`config.mk`:
```
export PLATFORM = asap7
export DESIGN_NAME = fifo_wr_arbiter
export DESIGN_NICKNAME = d
export VERILOG_FILES = /design/src/rtl/fifo_wr_arbiter.sv
export SDC_FILE = /design/constraint.sdc
export NUM_CORES = 1
export LEC_CHECK = 0
export ABC_AREA = 1
export BUFFER_PORTS_ARGS = -buffer_cell BUFx2_ASAP7_75t_R
export CAP_MARGIN = 15
export CORE_ASPECT_RATIO = 0.6
export CORE_MARGIN = 1.5
export CORE_UTILIZATION = 55
export CORNER = BC
export CTS_BUF_LIST = BUFx4_ASAP7_75t_R BUFx8_ASAP7_75t_R BUFx16f_ASAP7_75t_R
export DETAILED_ROUTE_END_ITERATION = 12
export PLACE_DENSITY = 0.83
export SYNTH_ARGS = -nofsm -noshare
export SYNTH_HDL_FRONTEND = slang
export SYNTH_SLANG_ARGS = --single-unit
```
`constraint.sdc`:
```
# times in ps, capacitances in fF
create_clock -name clk_i -period 310 [get_ports clk_i]
set_clock_uncertainty 15 [all_clocks]
set_input_delay 15.5 -clock clk_i [delete_from_list [all_inputs] [get_ports clk_i]]
set_output_delay 15.5 -clock clk_i [all_outputs]
set_load 1 [all_outputs]
```
`src/rtl/fifo_wr_arbiter.sv`:
```
// fifo_wr_arbiter: shares one fifo write port between N_REQ valid/ready
// producers, round-robin, with bursts of up to MAX_BURST words per grant.
module fifo_wr_arbiter #(
    parameter int N_REQ     = 4,
    parameter int DWIDTH    = 8,
    parameter int MAX_BURST = 4,
    localparam int IDW      = (N_REQ > 1) ? $clog2(N_REQ) : 1
) (
    input  logic                    clk_i,
    input  logic                    arstn_i,
    input  logic [N_REQ-1:0]        req_valid_i,
    input  logic [N_REQ*DWIDTH-1:0] req_data_i,
    output logic [N_REQ-1:0]        req_ready_o,
    input  logic                    fifo_full_i,
    output logic                    fifo_wrreq_o,
    output logic [DWIDTH-1:0]       fifo_data_o,
    output logic [IDW-1:0]          grant_id_o,
    output logic                    busy_o
);

    logic [IDW-1:0] ptr_q, ptr_d;
    logic [IDW-1:0] owner_q, owner_d;
    logic [7:0]     cnt_q, cnt_d, cnt_n;
    logic           locked_q, locked_d;

    logic [IDW-1:0] scan_sel, sel;
    logic           owner_valid, cont, any_valid, wr;

    // Lowest index at or above ptr wins; otherwise lowest index below ptr.
    always_comb begin
        scan_sel    = '0;
        owner_valid = 1'b0;
        for (int i = N_REQ - 1; i >= 0; i--) begin
            if (req_valid_i[i] && (IDW'(i) < ptr_q)) scan_sel = IDW'(i);
        end
        for (int i = N_REQ - 1; i >= 0; i--) begin
            if (req_valid_i[i] && (IDW'(i) >= ptr_q)) scan_sel = IDW'(i);
        end
        for (int i = 0; i < N_REQ; i++) begin
            if (IDW'(i) == owner_q) owner_valid = req_valid_i[i];
        end
    end

    assign any_valid    = |req_valid_i;
    assign cont         = locked_q && owner_valid;
    assign sel          = cont ? owner_q : scan_sel;
    assign wr           = arstn_i && any_valid && !fifo_full_i;
    assign fifo_wrreq_o = wr;

    always_comb begin
        fifo_data_o = '0;
        req_ready_o = '0;
        for (int i = 0; i < N_REQ; i++) begin
            if (IDW'(i) == sel) begin
                if (any_valid) fifo_data_o = req_data_i[i*DWIDTH +: DWIDTH];
                req_ready_o[i] = wr;
            end
        end
    end

    always_comb begin
        ptr_d    = ptr_q;
        owner_d  = owner_q;
        cnt_d    = cnt_q;
        locked_d = locked_q;
        cnt_n    = cont ? cnt_q + 8'd1 : 8'd1;
        if (wr) begin
            owner_d  = sel;
            ptr_d    = (sel == IDW'(N_REQ - 1)) ? '0 : sel + IDW'(1);
            cnt_d    = cnt_n;
            locked_d = cnt_n < 8'(MAX_BURST);
        end else if (!fifo_full_i) begin
            // Idle cycle: any open burst is abandoned, rotation point kept.
            cnt_d    = '0;
            locked_d = 1'b0;
        end
    end

    always_ff @(posedge clk_i or negedge arstn_i) begin
        if (!arstn_i) begin
            ptr_q    <= '0;
            owner_q  <= '0;
            cnt_q    <= '0;
            locked_q <= 1'b0;
        end else begin
            ptr_q    <= ptr_d;
            owner_q  <= owner_d;
            cnt_q    <= cnt_d;
            locked_q <= locked_d;
        end
    end

    assign grant_id_o = owner_q;
    assign busy_o     = locked_q;

endmodule

```
`asap7_excerpts/config.mk`:
```
# Some lines of asap7/config.mk
# A value set with ?= is a default, which the design's own settings replace.
export DONT_USE_CELLS          = *x1p*_ASAP7* *xp*_ASAP7*
export DONT_USE_CELLS          += SDF* ICG*
export PLACE_DENSITY ?= 0.60
export MIN_ROUTING_LAYER       ?= M2
export MIN_CLK_ROUTING_LAYER   ?= M4
export MAX_ROUTING_LAYER       ?= M7
```
`asap7_excerpts/tech.lef`:
```
# Some lines of asap7/lef/asap7_tech_1x_201209.lef
LAYER M1
  TYPE ROUTING ;
  DIRECTION VERTICAL ;
  PITCH 0.036 ;
  WIDTH 0.018 ;
END M1
LAYER M2
  TYPE ROUTING ;
  DIRECTION HORIZONTAL ;
  WIDTH 0.018 ;
  PITCH 0.045 0.036 ;
END M2
LAYER M3
  TYPE ROUTING ;
  DIRECTION VERTICAL ;
  PITCH 0.036 ;
  WIDTH 0.018 ;
END M3
LAYER M4
  TYPE ROUTING ;
  DIRECTION HORIZONTAL ;
  PITCH 0.048 ;
  WIDTH 0.024 ;
END M4
LAYER M5
  TYPE ROUTING ;
  DIRECTION VERTICAL ;
  PITCH 0.048 ;
  WIDTH 0.024 ;
END M5
LAYER M6
  TYPE ROUTING ;
  DIRECTION HORIZONTAL ;
  PITCH 0.064 ;
  WIDTH 0.032 ;
END M6
LAYER M7
  TYPE ROUTING ;
  DIRECTION VERTICAL ;
  PITCH 0.064 ;
  WIDTH 0.032 ;
  TYPE ROUTING ;
  DIRECTION VERTICAL ;
END M7
# Some lines of asap7/lef/asap7sc7p5t_28_R_1x_220121a.lef
SITE asap7sc7p5t
  CLASS CORE ;
  SIZE 0.054 BY 0.270 ;
END asap7sc7p5t
```
`asap7_excerpts/setRC.tcl`:
```
# Some lines of asap7/setRC.tcl
# kohm/um and fF/um, for estimates until the routed wires are extracted.
set_layer_rc -layer M2 -resistance 4.62311E-02 -capacitance 1.84542E-01
set_layer_rc -layer M3 -resistance 3.63251E-02 -capacitance 1.53955E-01
set_layer_rc -layer M4 -resistance 2.03083E-02 -capacitance 1.89434E-01
set_layer_rc -layer M5 -resistance 1.93005E-02 -capacitance 1.71593E-01
set_layer_rc -layer M6 -resistance 1.18619E-02 -capacitance 1.76146E-01
set_layer_rc -layer M7 -resistance 1.25311E-02 -capacitance 1.47030E-01
set_wire_rc -signal -resistance 3.23151E-02 -capacitance 1.73323E-01
set_wire_rc -clock -resistance 5.13971E-02 -capacitance 1.44549E-01
```
`asap7_excerpts/cells.lib`:
```
/* Parts of the Liberty data used for synthesis and timing (excerpt, values as in the source).
   Cells: for some kinds of gate, the type with the most total area after synthesis (run 1). It also
   covers part of the worst setup path after layout (run 1). Some of that path's arcs have their
   delay table, with only the index points near the path's slews and loads. All files have the units
   and conditions of the first. Everything else is left out. */
/* asap7/lib/NLDM/asap7sc7p5t_AO_RVT_FF_nldm_211120.lib.gz */
library (asap7sc7p5t_AO_RVT_FF_nldm_211120) {
  delay_model : table_lookup;
  capacitive_load_unit (1,ff);
  leakage_power_unit : "1pW";
  time_unit : "1ps";
  voltage_unit : "1V";
  nom_temperature : 0;
  nom_voltage : 0.77;
  operating_conditions (PVT_0P77V_0C) {
    process : 1;
    temperature : 0;
    voltage : 0.77;
  }
  cell (AOI21x1_ASAP7_75t_R) {
    area : 0.11664;
    leakage_power () {
      value : 80.7926;
    }
    pin (Y) {
      direction : output;
      function : "(!A1 * !B) + (!A2 * !B)";
    }
    pin (A1) {
      direction : input;
      capacitance : 1.23979;
    }
    pin (A2) {
      direction : input;
      capacitance : 1.08977;
    }
    pin (B) {
      direction : input;
      capacitance : 1.24162;
    }
  }
}
/* asap7/lib/NLDM/asap7sc7p5t_INVBUF_RVT_FF_nldm_220122.lib.gz */
library (asap7sc7p5t_INVBUF_RVT_FF_nldm_211120) {
  lu_table_template (delay_template_7x7_x1) {
    variable_1 : input_net_transition;
    variable_2 : total_output_net_capacitance;
  }
  cell (BUFx2_ASAP7_75t_R) {
    area : 0.0729;
    pin (Y) {
      direction : output;
      function : "A";
      timing () {
        related_pin : "A";
        timing_sense : positive_unate;
        timing_type : combinational;
        cell_fall (delay_template_7x7_x1) {
          index_1 ("5, 10, 20");
          index_2 ("1.44, 2.88");
          values ( \
            "13.3951, 15.6055", \
            "15.033, 17.2451", \
            "18.1586, 20.3794" \
          );
        }
      }
    }
    pin (A) {
      direction : input;
      capacitance : 0.577042;
    }
  }
  cell (INVx1_ASAP7_75t_R) {
    area : 0.04374;
    leakage_power () {
      value : 32.6162;
    }
    pin (Y) {
      direction : output;
      function : "!A";
    }
    pin (A) {
      direction : input;
      capacitance : 0.683716;
    }
  }
  cell (INVx8_ASAP7_75t_R) {
    area : 0.1458;
    pin (Y) {
      direction : output;
      function : "!A";
      timing () {
        related_pin : "A";
        timing_sense : negative_unate;
        timing_type : combinational;
        cell_fall (delay_template_7x7_x1) {
          index_1 ("5, 10, 20, 40");
          index_2 ("5.76, 11.52, 23.04");
          values ( \
            "4.8366, 6.60901, 10.0944", \
            "6.00234, 8.15963, 11.6302", \
            "7.46872, 10.2705, 14.617", \
            "9.21473, 13.0636, 18.8687" \
          );
        }
      }
    }
    pin (A) {
      direction : input;
      capacitance : 5.12139;
    }
  }
}
/* asap7/lib/NLDM/asap7sc7p5t_OA_RVT_FF_nldm_211120.lib.gz */
library (asap7sc7p5t_OA_RVT_FF_nldm_211120) {
  lu_table_template (delay_template_7x7_x1) {
    variable_1 : input_net_transition;
    variable_2 : total_output_net_capacitance;
  }
  cell (OAI21x1_ASAP7_75t_R) {
    area : 0.11664;
    pin (Y) {
      direction : output;
      function : "(!A1 * !A2) + (!B)";
      timing () {
        related_pin : "A1";
        timing_sense : negative_unate;
        timing_type : combinational;
        cell_rise (delay_template_7x7_x1) {
          index_1 ("10, 20");
          index_2 ("2.88, 5.76, 11.52");
          values ( \
            "14.7337, 22.0504, 36.7651", \
            "17.9575, 25.3339, 39.8842" \
          );
        }
      }
    }
    pin (A1) {
      direction : input;
      capacitance : 1.23921;
    }
    pin (A2) {
      direction : input;
      capacitance : 1.07892;
    }
    pin (B) {
      direction : input;
      capacitance : 1.37889;
    }
  }
}
/* asap7/lib/NLDM/asap7sc7p5t_SIMPLE_RVT_FF_nldm_211120.lib.gz */
library (asap7sc7p5t_SIMPLE_RVT_FF_nldm_250407) {
  lu_table_template (delay_template_7x7) {
    variable_1 : input_net_transition;
    variable_2 : total_output_net_capacitance;
  }
  cell (NAND2x1_ASAP7_75t_R) {
    area : 0.08748;
    cell_leakage_power : 73.0228;
    leakage_power () {
      value : 73.0228;
    }
    pin (Y) {
      direction : output;
      function : "(!A) + (!B)";
    }
    pin (A) {
      direction : input;
      capacitance : 1.07898;
    }
    pin (B) {
      direction : input;
      capacitance : 1.08055;
    }
  }
  cell (NAND2x2_ASAP7_75t_R) {
    area : 0.1458;
    pin (Y) {
      direction : output;
      function : "(!A) + (!B)";
      timing () {
        related_pin : "B";
        timing_sense : negative_unate;
        timing_type : combinational;
        cell_fall (delay_template_7x7) {
          index_1 ("10, 20, 40");
          index_2 ("1.44, 2.88");
          values ( \
            "6.33679, 8.18775", \
            "7.66387, 10.1078", \
            "9.16517, 12.4305" \
          );
        }
      }
    }
    pin (A) {
      direction : input;
      capacitance : 2.09909;
    }
    pin (B) {
      direction : input;
      capacitance : 2.22176;
    }
  }
  cell (NOR3x1_ASAP7_75t_R) {
    area : 0.16038;
    cell_leakage_power : 48.4867;
    leakage_power () {
      value : 48.4867;
    }
    pin (Y) {
      direction : output;
      function : "(!A * !B * !C)";
      timing () {
        related_pin : "C";
        timing_sense : negative_unate;
        timing_type : combinational;
        cell_fall (delay_template_7x7) {
          index_1 ("10, 20, 40, 80");
          index_2 ("0.72, 1.44");
          values ( \
            "10.9553, 12.8397", \
            "13.9144, 15.9371", \
            "18.2195, 20.7894", \
            "24.1915, 27.4813" \
          );
        }
      }
    }
    pin (A) {
      direction : input;
      capacitance : 1.43523;
    }
    pin (B) {
      direction : input;
      capacitance : 1.39649;
    }
    pin (C) {
      direction : input;
      capacitance : 1.3572;
    }
  }
}
/* asap7/lib/NLDM/asap7sc7p5t_SEQ_RVT_FF_nldm_220123.lib */
library (asap7sc7p5t_SEQ_RVT_FF_nldm_220123) {
  lu_table_template (delay_template_7x7) {
    variable_1 : input_net_transition;
    variable_2 : total_output_net_capacitance;
  }
  cell (DFFASRHQNx1_ASAP7_75t_R) {
    area : 0.37908;
    leakage_power () {
      value : 190.671;
    }
    pin (QN) {
      direction : output;
      function : "IQN";
      timing () {
        related_pin : "CLK";
        timing_sense : non_unate;
        timing_type : rising_edge;
        cell_rise (delay_template_7x7) {
          index_1 ("10, 20");
          index_2 ("0.72, 1.44, 2.88");
          values ( \
            "38.459, 42.001, 47.8334", \
            "41.1668, 44.7092, 50.5411" \
          );
        }
      }
    }
    pin (CLK) {
      direction : input;
      capacitance : 0.503152;
    }
    pin (D) {
      direction : input;
      capacitance : 0.623429;
    }
    pin (RESETN) {
      direction : input;
      capacitance : 0.802909;
    }
    pin (SETN) {
      direction : input;
      capacitance : 1.16446;
    }
    ff (IQN,IQNN) {
      clear : "!SETN";
      clocked_on : "CLK";
      next_state : "!D";
      preset : "!RESETN";
    }
  }
}
```
* Cells and area after synthesis (run 1), for the excerpt's cell types
Instances and area:
- NOR3x1 | number 33, area of all instances 5.293 sq um
- DFFASRHQNx1 | number 13, area of all instances 4.928 sq um
- NAND2x1 | number 39, area of all instances 3.412 sq um
- NAND2x2 | number 11, area of all instances 1.604 sq um
- INVx1 | number 35, area of all instances 1.531 sq um
- AOI21x1 | number 13, area of all instances 1.516 sq um
- OAI21x1 | number 13, area of all instances 1.516 sq um
- BUFx2 | number 5, area of all instances 0.364 sq um
- INVx8 | number 1, area of all instances 0.146 sq um
- types not in the excerpt (16) | number 71, area of all instances 7.523 sq um
- total | number 234, area of all instances 27.833 sq um

* Cell delays on the worst setup path of the routed design (run 1)
With extracted wires. A load is pins plus wire; the timer also models wire resistance, so a delay can differ from the table's value at that load.
Launch: path type register to output, clock arrival at the launching flip-flop 36.6 ps
Arc by arc:
- DFFASRHQNx1 | timing arc CLK to QN, transitions rise to rise, wire delay to the input 0.0 ps, input slew 13.6 ps, fanout 2, output load 2.26 fF, cell delay 46.2 ps
- BUFx6f | timing arc A to Y, transitions rise to rise, wire delay to the input 0.2 ps, input slew 23.9 ps, fanout 4, output load 8.99 fF, cell delay 18.8 ps
- INVx8 | timing arc A to Y, transitions rise to fall, wire delay to the input 1.1 ps, input slew 13.9 ps, fanout 7, output load 8.92 fF, cell delay 7.6 ps
- NOR2x1 | timing arc B to Y, transitions fall to rise, wire delay to the input 0.6 ps, input slew 10.3 ps, fanout 1, output load 1.11 fF, cell delay 8.5 ps
- NOR2x1 | timing arc A to Y, transitions rise to fall, wire delay to the input 0.1 ps, input slew 11.2 ps, fanout 1, output load 1.29 fF, cell delay 10.2 ps
- OAI21x1 | timing arc A1 to Y, transitions fall to rise, wire delay to the input 0.1 ps, input slew 11.4 ps, fanout 7, output load 7.00 fF, cell delay 25.4 ps
- BUFx3 | timing arc A to Y, transitions rise to rise, wire delay to the input 0.6 ps, input slew 47.0 ps, fanout 1, output load 1.29 fF, cell delay 20.0 ps
- NAND2x1 | timing arc A to Y, transitions rise to fall, wire delay to the input 0.2 ps, input slew 7.3 ps, fanout 1, output load 2.09 fF, cell delay 8.9 ps
- NAND2x2 | timing arc A to Y, transitions fall to rise, wire delay to the input 0.2 ps, input slew 14.3 ps, fanout 2, output load 3.03 fF, cell delay 12.9 ps
- BUFx6f | timing arc A to Y, transitions rise to rise, wire delay to the input 0.2 ps, input slew 15.4 ps, fanout 11, output load 15.39 fF, cell delay 17.9 ps
- NOR3x1 | timing arc C to Y, transitions rise to fall, wire delay to the input 5.4 ps, input slew 26.4 ps, fanout 1, output load 1.38 fF, cell delay 17.3 ps
- NOR2x1 | timing arc A to Y, transitions fall to rise, wire delay to the input 0.2 ps, input slew 18.6 ps, fanout 1, output load 2.47 fF, cell delay 14.6 ps
- NAND2x2 | timing arc B to Y, transitions rise to fall, wire delay to the input 0.3 ps, input slew 20.6 ps, fanout 1, output load 0.70 fF, cell delay 6.4 ps
- BUFx2 | timing arc A to Y, transitions fall to fall, wire delay to the input 0.0 ps, input slew 7.9 ps, fanout 1, output load 1.27 fF, cell delay 14.0 ps
End of the path: arrival time 274.6 ps, data required time 279.5 ps, setup slack 4.9 ps

==> results of run 1 <==
-- worst min-delay path, stage by stage --
cell and delay [ps]:
BUFx2 11, BUFx2 13, INVx1 8, NOR2x1 7, AO21x1 13
-- power by group --
group	internal, uW	total (uW)	switching [uW]
Sequential	58.2	72.3	14.2
Combinational	208	511	303
Clock	30.7	52.6	21.8
Total	297	636	339
-- layout by cell type, fill, tap and decap left out, types with 2 or more instances in the layout --
cell type,count
NAND2x2,12
TIEHIx1,13
DFFASRHQNx1,13
AND3x1,2
OAI21x1,13
BUFx4f,2
BUFx3,15
OA21x2,2
BUFx4,4
AND2x2,8
NOR2x2,2
AO21x1,6
INVx1,35
INVx2,2
BUFx6f,4
NOR3x1,33
AOI21x1,13
AO32x1,5
NAND2x1,38
NOR2x1,31
BUFx2,59
XOR2x2,2
-- worst max path at each step --
stage                                   start             end  slack (ps)  cells past startpoint
floorplan           grant_id_o[0]$_DFFE_PN0P_  fifo_data_o[0]          53                     10
global placement    grant_id_o[1]$_DFFE_PN0P_  fifo_data_o[0]          25                     10
detailed placement  grant_id_o[1]$_DFFE_PN0P_  fifo_data_o[3]          20                     10
CTS                 grant_id_o[1]$_DFFE_PN0P_  fifo_data_o[6]           2                     12
global route        grant_id_o[1]$_DFFE_PN0P_  fifo_data_o[0]          -4                     14
finish              grant_id_o[1]$_DFFE_PN0P_  fifo_data_o[3]           5                     13
-- stage by stage --
step	utilization	total power, uW	setup TNS, ps
6_report	0.742	636	0
5_1_grt	0.742	660	-26.7
4_1_cts	0.722	603	0
3_5_place_dp	0.692	525	0
3_3_place_gp	0.692	522	0
2_1_floorplan	-	490	0
-- registers in the layout (all words and copies together) (netlist names) --
name / cells
grant_id_o: 2
cnt_q: 8
ptr_q: 2
busy_o: 1
-- metal layers --
| metal | track usage | wire length, um | up-vias |
|---|---|---|---|
| M1 | - | - | 896 |
| M2 | 0.179 | 251 | 1180 |
| M3 | 0.129 | 286 | 182 |
| M4 | 0.0264 | 84 | 38 |
| M5 | 0.0248 | 34 | 0 |
| M6 | 0 | 0 | 0 |
| M7 | 0 | 0 | - |
-- kinds of logic (layout without fill, tap and decap cells) --
logic type	count (synthesis)	after routing	synth area share
other	1	13	0.00157
AO/OA/AOI/OAI	40	40	0.161
XOR/XNOR	2	2	0.0115
flip-flops	13	13	0.177
buffers and inverters	50	123	0.130
AND/OR/NAND/NOR	128	128	0.519
-- what timing repair did --
item,CTS,global route
setup buffers,5,8
hold buffers,5,0
setup endpoints to repair,10,8
resized for setup,0,4
pin swaps,1,2
endpoints found under the hold margin,21,0
cloned,0,1
-- area by class of cell --
cell class,instances,area [um^2],area share
clock buffer,4,0.408,0.0117
inverter,38,1.79,0.0516
multi-input combinational,170,19.3,0.556
sequential,13,4.93,0.142
tap,38,1.11,0.0319
tie,13,0.569,0.0164
timing repair buffer,81,6.63,0.191
==> run summary, run 1 <==
Worst-margin pin slew = 59.7 ps
CTS H-tree lvls = 1
Wire length per cell = 1.84 um
FMAX = 3280 MHz
Non-filler instance count after layout = 357
Initial Util = 0.595
Synth top cells by count = NAND2x1, INVx1, NOR3x1
Drt total wl = 656 um
Final GP Congestion = 0.544
Vias in the first global route = 2,050
Worst R2R Setup Slack = 68 ps
Most frequent cell after synthesis = NAND2x1
Layout cell share with drive strength beyond 1 = 0.357
Seq cells post-synth = 13
Largest cells by area after synthesis = NOR3x1, DFFASRHQNx1, NAND2x1
Dpl cell area = 32.4 um^2
Critical Path Source Type = flip-flop
Worst r2r dst = ptr_q[1]$_DFFE_PN0P_
Leakage = 0.0190 uW
Reg2reg start = grant_id_o[1]$_DFFE_PN0P_
Worst-case vdd ir drop = 5700 uV
Vias per cell = 6.43
Cell Area, Synth = 27.8 um^2
Max Cap Viol = 0
Inst Count DP = 334
CP bufs+invs = 5
Pin count of the biggest net entering global routing = 22
Hold Crit Depth = 5
CP max stage cell = DFFASRHQNx1
Tmin final = 305 ps
Die Y = 8.51 um
Hold Worst Slack = 3.05 ps
First-pass GRT wire length = 983 um
Gate Count Post-Synth = 234
ANT cells = 0
Slew HR = 0.813
Area Growth Syn to Fin = 24.8%
Total gr overflow = 0
CP Class = flip-flop to primary output
Fillers = 227
Clock sinks = 13
CP Max Fanout = 11
GRT Total Usage = 0.0735
Hold EP = cnt_q[7]$_DFFE_PN0P_
CP Capture Type = primary output
Die footprint = 104 um^2
Path depth of the worst reg2reg path = 11
Max-slew violations = 0
Hpwl dp = 500 um
CP cell instances = BUFx6f > INVx8 > NOR2x1 > NOR2x1 > OAI21x1 > BUFx3 > NAND2x1 > NAND2x2 > BUFx6f > NOR3x1 > NOR2x1 > NAND2x2 > BUFx2
Core area = 46.8 um^2
Final period util = 0.984
Worst hold path class = input pin to flip-flop
Fin area = 34.7 um^2
IO Pins = 55
Synth top area share = 0.190
Critical Path AT = 275 ps
Final Hold Vio Count = 0
Root Buffer = BUFx4
Residual DRC = 0
Run status = completed
Syn avg cell area = 0.119 um^2
Critical Path Max Stage Delay = 46 ps
CTS Buf Count = 3
Clk Latency, worst-skew pair = 37 ps
Cell family with most CP delay = simple AND/OR/NAND/NOR gates
Min-delay src = fifo_full_i
Critical Path RT = 280 ps
Sequential fraction of the synthesis area = 0.177
Ys async rst share = 1.00
Pre-CTS setup slack = 20.2 ps
Largest area contributor in the netlist = NOR3x1
Worst-path clk slew = 14 ps
Buffers on Ports = 54
Ys Warns = 1
Synth cell types = 25
FP Rows = 19
CTS tree = built
Setup ws final = 4.88 ps
PwrDens = 18,300 nW/um^2
Deepest clock path buffer count = 2
Final count of negative-setup-slack endpoints = 0
Pre-antenna DRT Iters = 4
Die Wd = 12.2 um
Final ANT Viol Nets = 0
Worst path most repeated cell = NOR2x1
Ys flop type = DFFASRHQNx1
First DRT Iteration DRCs = 71
# nets final = 359
Via count = 2,296
(Power assumes the default switching activity.)
==> run 2: changes to the inputs <==
clock period = 296 ps   (was 310 ps; I/O delays follow)
==> run 2 against run 1 <==
The run now ends with setup timing unresolved. Via count grew 7.7%. Hold slack gained 0.15 ps. Utilization is 3.9 points higher. Final area up 5.2%. Power increased by 18%. Combinational power is 23% higher. First-iteration DRC count decreased by 35%. Critical path depth decreased by 1. Non-clock buffer count rose by 6. Clock power decreased by 7.4%. Sequential share of layout area shrank 0.71 points. Global-route usage rose by 0.47 points.
==> run summary, run 2 (synthesis gave the netlist of run 1 again) <==
Wl on M2 = 268 um (was 251 um)
Clock share of power = 0.065 (was 0.083)
Switching pwr = 396 uW (was 339 uW)
FMAX = 3360 MHz
Max reg flops = 8 (unchanged)
ANT cells = 0 (unchanged)
Setup ws final = -1.21 ps (was 4.88 ps)
Leakage = 0.0202 uW (was 0.0190 uW)
Post-Route Utilization = 0.781 (was 0.742)
Path depth of the worst reg2reg path = 12 (was 11)
Tmin final = 297 ps
IO Pins = 55 (unchanged)
Core area = 46.8 um^2 (unchanged)
CTS Buf Count = 3 (unchanged)
FP Rows = 19 (unchanged)
Final count of negative-setup-slack endpoints = 2 (was 0)
Vias in the first global route = 2,078 (was 2,050)
Max Cap Viol = 0 (unchanged)
Die Y = 8.51 um (unchanged)
Buffers on Ports = 54 (unchanged)
Layout cell share with drive strength beyond 1 = 0.394 (was 0.357)
Worst hold path class = input pin to async pin (was input pin to flip-flop)
Final ANT Viol Nets = 0 (unchanged)
Clock sinks = 13 (unchanged)
Via count = 2,473 (was 2,296)
Hold Worst Slack = 3.20 ps (was 3.05 ps)
Residual DRC = 0 (unchanged)
Total gr overflow = 0 (unchanged)
RSZ-0062 raised after global routing = yes
Failing checks = setup timing
Tot Pwr = 750 uW (was 636 uW)
Hpwl dp = 492 um (was 500 um)
Routed M3 length = 343 um (was 286 um)
CTS tree = built (unchanged)
Non-filler instance count after layout = 363 (was 357)
Drt total wl = 759 um (was 656 um)
Largest Register = cnt_q (unchanged)
Comb power frac = 0.840 (was 0.804)
Commonest cells after routing, fill and taps aside = BUFx2, NAND2x1, INVx1 (unchanged)
Pin count of the biggest net entering global routing = 22 (unchanged)
Worst-margin pin slew = 60.5 ps (was 59.7 ps)
Deepest clock path buffer count = 2 (unchanged)
Inst Count DP = 333 (was 334)
Final TNS setup = -2.04 ps (was 0 ps)
Die footprint = 104 um^2 (unchanged)
Die Wd = 12.2 um (unchanged)
GRT Total Usage = 0.0782 (was 0.0735)
Critical Path AT = 267 ps (was 275 ps)
CP Capture Type = primary output (unchanged)
Max-slew violations = 0 (unchanged)
Vias per cell = 6.81 (was 6.43)
First DRT Iteration DRCs = 46 (was 71)
Final period util = 1.00
# nets final = 365 (was 359)
Seq pwr share = 0.096 (was 0.114)
Final Hold Vio Count = 0 (unchanged)
Critical Path RT = 266 ps (was 280 ps)
Most common cell after layout, fill and taps aside = BUFx2 (unchanged)
Critical Path Source Type = flip-flop (unchanged)
Final GP Congestion = 0.571 (was 0.544)
Sw Share = 0.528 (was 0.534)
Pre-antenna DRT Iters = 3 (was 4)
Wire length per cell = 2.09 um (was 1.84 um)
Root Buffer = BUFx4 (unchanged)
PwrDens = 20,500 nW/um^2 (was 18,300 nW/um^2)
Top Layer Used = M5 (unchanged)
CTS H-tree lvls = 1 (unchanged)
Area Growth Syn to Fin = 31.4% (was 24.8%)
Worst-path clk slew = 13 ps (was 14 ps)
CP Class = flip-flop to primary output (unchanged)
Initial Util = 0.595 (unchanged)
Internal power = 354 uW (was 297 uW)
Worst-case vdd ir drop = 7390 uV (was 5700 uV)
Clk Latency, worst-skew pair = 37 ps (about the same)
CP Max Fanout = 9 (was 11)
First-pass GRT wire length = 1.05 mm (was 983 um)
M4 WL post-DR = 114 um (was 84 um)
Slew HR = 0.811 (was 0.813)
Run status = finished with violations (was completed)
-- run 2: changes by cell type in the layout (fill, tap and decap cells not counted), moves of 2 or more --
cell    delta
BUFx2      -5
INVx2      +2
NOR3x1     -7
NOR3x2     +7
BUFx6f     +4
BUFx3      +6
-- run 2: final cells by class --
type | instances | area, um^2
well taps | 38 | 1.11
clock inverters | 1 | 0.0583
flip-flops and latches | 13 | 4.93
tie cells | 13 | 0.569
clock buffers | 3 | 0.306
multi-input cells | 170 | 20.2
inverters | 38 | 1.81
fillers | 177 | 10.2
repair buffers | 87 | 7.57
-- run 2: path summary, 6_finish.rpt --
kind,endpoint,slack [ps],start
worst max-delay path,fifo_data_o[2],-1,grant_id_o[1]$_DFFE_PN0P_
worst min-delay path,cnt_q[4]$_DFFE_PN0P_,3,arstn_i
worst max register to register,ptr_q[1]$_DFFE_PN0P_,56,grant_id_o[1]$_DFFE_PN0P_
worst min register to register,ptr_q[0]$_DFFE_PN0P_,37,ptr_q[0]$_DFFE_PN0P_
max in group asynchronous,cnt_q[5]$_DFFE_PN0P_,253,arstn_i
min in group clk_i,cnt_q[7]$_DFFE_PN0P_,3,fifo_full_i
-- run 2: repair_timing --
item,4_1_cts,5_1_grt
pin swaps,3,20
hold endpoints to repair,22,0
gates cloned,0,3
hold buffers,5,0
resized for setup,0,19
setup buffers,13,5
endpoints found under the setup margin,12,9
-- run 2: worst max-delay path: stages, from the launching register on --
cell and delay (ps):
DFFASRHQNx1 47, BUFx6f 20, INVx8 8, NAND2x1 8
NAND2x1 13, AOI21x1 19, NAND2x1 19, OAI21x1 19
BUFx6f 23, NOR3x1 11, NOR2x1 15, NAND2x2 9
BUFx2 14
-- run 2: through the flow --
| step | instance area, um^2 | worst slack [ps] |
|---|---|---|
| floorplan | 28.4 | 39.9 |
| global placement | 32.3 | 6.62 |
| detailed placement | 32.3 | 0.578 |
| CTS | 34.5 | 3.23 |
| global route | 36.6 | -5.73 |
| finish | 36.6 | -1.21 |
-- run 2: layer usage --
metal  GRT usage  vias to the layer above
M1             -                      902
M4        0.0203                       49
M7             0                        -
M2         0.194                     1283
M6             0                        0
M5        0.0197                        0
M3         0.145                      239
-- run 2: power groups by stage --
| stage | clock, uW | combinational [uW] | sequential, uW |
|---|---|---|---|
| floorplan | 0 | 441 | 72.2 |
| global placement | 0 | 458 | 86.1 |
| detailed placement | 0 | 462 | 86.2 |
| CTS | 48.2 | 544 | 71.1 |
| global route | 50.5 | 650 | 71.9 |
| finish | 48.7 | 630 | 71.7 |
==> run 3: changes to the inputs <==
CORE_MARGIN = default   (was 1.5)
CORE_UTILIZATION = 56   (was 55)
CTS_BUF_LIST = BUFx8_ASAP7_75t_R   (was BUFx4_ASAP7_75t_R BUFx8_ASAP7_75t_R BUFx16f_ASAP7_75t_R)
PLACE_DENSITY = 0.84   (was 0.83)
==> run 3 against run 2 <==
The flow now finishes without violations. Non-clock buffer count down 15. Sequential share of layout area up 0.96 points. Critical path depth stayed put. Fmax increased by 2.3%. Global-route usage up 1.0 points. Wire length shrank 23%. Count of clock-buffer cells in the layout is the same. Power shrank 12%. Register-to-register slack improved by 2 ps. Die area is 20% lower. Critical endpoint is now fifo_data_o[3]. Utilization down 4.7 points.
==> run summary, run 3 (synthesis gave the netlist of run 1 again) <==
Most common cell after layout, fill and taps aside = BUFx2 (unchanged)
Final Hold Vio Count = 0 (unchanged)
CTS H-tree lvls = 1 (unchanged)
Worst hold path class = input pin to flip-flop (was input pin to async pin)
Worst-margin pin slew = 61.1 ps (was 60.5 ps)
Vias in the first global route = 2,116 (was 2,078)
Total gr overflow = 0 (unchanged)
Pre-antenna DRT Iters = 4 (was 3)
Run status = completed (was finished with violations)
Initial Util = 0.598 (was 0.595)
First DRT Iteration DRCs = 45 (was 46)
RSZ-0062 raised after global routing = no (was yes)
Max-slew violations = 0 (unchanged)
GRT Total Usage = 0.0885 (was 0.0782)
First-pass GRT wire length = 962 um (was 1.05 mm)
CP cell instances = BUFx6f > INVx8 > NOR2x2 > NOR2x1 > OAI21x1 > NOR2x1 > AOI21x1 > BUFx6f > NOR3x1 > NOR2x1 > NAND2x2 > BUFx2 (was BUFx6f > INVx8 > NAND2x1 > NAND2x1 > AOI21x1 > NAND2x1 > OAI21x1 > BUFx6f > NOR3x1 > NOR2x1 > NAND2x2 > BUFx2)
Worst path most repeated cell = NOR2x1 (was NAND2x1)
Hpwl dp = 491 um (was 492 um)
Wl on M2 = 228 um (was 268 um)
Commonest cells after routing, fill and taps aside = BUFx2, NAND2x1, INVx1 (unchanged)
Critical Path AT = 261 ps (was 267 ps)
Hold Worst Slack = 2.58 ps (was 3.20 ps)
Pin count of the biggest net entering global routing = 22 (unchanged)
Routed M3 length = 248 um (was 343 um)
CP max stage cell = DFFASRHQNx1 (unchanged)
Root Buffer = BUFx8 (was BUFx4)
Die Y = 7.46 um (was 8.51 um)
Die footprint = 82.8 um^2 (was 104 um^2)
Max Cap Viol = 0 (unchanged)
Vias per cell = 6.51 (was 6.81)
Slew HR = 0.809 (was 0.811)
Cell family with most CP delay = simple AND/OR/NAND/NOR gates (unchanged)
Final period util = 0.981 (was 1.00)
Fillers = 249 (was 177)
FP Rows = 19 (unchanged)
# nets final = 350 (was 365)
Tmin final = 290 ps (was 297 ps)
M4 WL post-DR = 85 um (was 114 um)
Wire length per cell = 1.69 um (was 2.09 um)
Final GP Congestion = 0.571 (about the same)
Drt total wl = 588 um (was 759 um)
Final TNS setup = 0 ps (was -2.04 ps)
CTS tree = built (unchanged)
Critical Path Max Stage Delay = 45 ps (was 47 ps)
Core area = 46.5 um^2 (was 46.8 um^2)
Largest Register = cnt_q (unchanged)
IO Pins = 55 (unchanged)
Leakage = 0.0184 uW (was 0.0202 uW)
Clock sinks = 13 (unchanged)
Buffers on Ports = 54 (unchanged)
FF/Latch Area = 4.93 um^2 (unchanged)
CP Max Fanout = 18 (was 9)
Die Wd = 11.1 um (was 12.2 um)
Critical Path Source Type = flip-flop (unchanged)
Via count = 2,265 (was 2,473)
Max reg flops = 8 (unchanged)
CP Capture Type = primary output (unchanged)
Final count of negative-setup-slack endpoints = 0 (was 2)
Worst-case vdd ir drop = 7190 uV (was 7390 uV)
Clk Latency, worst-skew pair = 33 ps (was 37 ps)
CTS Buf Count = 3 (unchanged)
CP Class = flip-flop to primary output (unchanged)
Residual DRC = 0 (unchanged)
Layout cell share with drive strength beyond 1 = 0.335 (was 0.394)
CP bufs+invs = 4 (unchanged)
Area Growth Syn to Fin = 22.7% (was 31.4%)
Multi-input logic area = 19.2 um^2 (was 20.2 um^2)
Deepest clock path buffer count = 2 (unchanged)
PwrDens = 19,400 nW/um^2 (was 20,500 nW/um^2)
Critical Path RT = 266 ps (about the same)
ANT cells = 0 (unchanged)
FMAX = 3440 MHz (was 3360 MHz)
Worst-path clk slew = 10 ps (was 13 ps)
Final ANT Viol Nets = 0 (unchanged)
-- run 3: cell count changes in the layout (fill, tap and decap cells not counted), moves of 2 or more --
cell,before,now
BUFx3,21,7
NOR3x1,26,33
NOR3x2,7,0
BUFx2,54,58
BUFx4,4,0
BUFx8,0,3
BUFx6f,8,6
-- run 3: per-stage QoR --
step	setup slack, ps	cells	power, uW	cell area [um^2]	util
floorplan	39.9	246	513	28.4	-
global placement	28.5	337	566	32.8	0.706
detailed placement	25.8	337	571	32.8	0.706
CTS	3.87	347	652	33.9	0.729
global route	0.551	348	686	34.1	0.734
finish	5.50	348	663	34.1	0.734
-- run 3: layout make-up --
type / instances / share of cell area
Clock buffer: 3 / 0.0154
Clock inverter: 1 / 0.00171
Inverter: 38 / 0.0525
Multi-Input combinational cell: 170 / 0.564
Sequential cell: 13 / 0.144
Tap cell: 38 / 0.0325
Tie cell: 13 / 0.0167
Timing Repair Buffer: 72 / 0.173
-- run 3: path summary, 6_finish.rpt --
check                           slack, ps                      start  cells past startpoint                   end
min in group asynchronous               8                    arstn_i                      4  cnt_q[2]$_DFFE_PN0P_
worst max-delay path                    6  grant_id_o[1]$_DFFE_PN0P_                     12        fifo_data_o[3]
max in group asynchronous             248                    arstn_i                      4  cnt_q[5]$_DFFE_PN0P_
worst max register to register         58  grant_id_o[1]$_DFFE_PN0P_                     11  ptr_q[1]$_DFFE_PN0P_
worst min-delay path                    3                fifo_full_i                      3  cnt_q[3]$_DFFE_PN0P_
worst min register to register         36       cnt_q[3]$_DFFE_PN0P_                      2  cnt_q[3]$_DFFE_PN0P_
-- run 3: where the power goes --
part           total [uW]  internal [uW]  switching [uW]
Sequential           75.9           61.2            14.8
Combinational         516            206             309
Clock                71.8           46.9            24.9
-- run 3: per-layer routing --
metal	track usage	share of wire	up-vias
M1	-	-	878
M2	0.230	0.39	1143
M3	0.151	0.42	205
M4	0.0282	0.14	39
M5	0.0249	0.044	0
M6	0	0	0
M7	0	0	-
-- run 3: worst reg2reg max path, stage delays in order (launching register included) --
cell and delay, ps:
DFFASRHQNx1 45, BUFx6f 20, INVx8 9, NOR2x2 9
NOR2x1 10, OAI21x1 19, NOR2x1 15, AOI21x1 10
BUFx6f 24, NAND2x2 26, NOR2x2 11, AOI21x1 10
-- run 3: repair_timing --
action	in CTS	in global routing
endpoints found under the setup margin	8	8
resized for setup	0	1
pin swaps	0	1
setup buffers	2	1
hold buffers	4	0
hold endpoints to repair	21	0
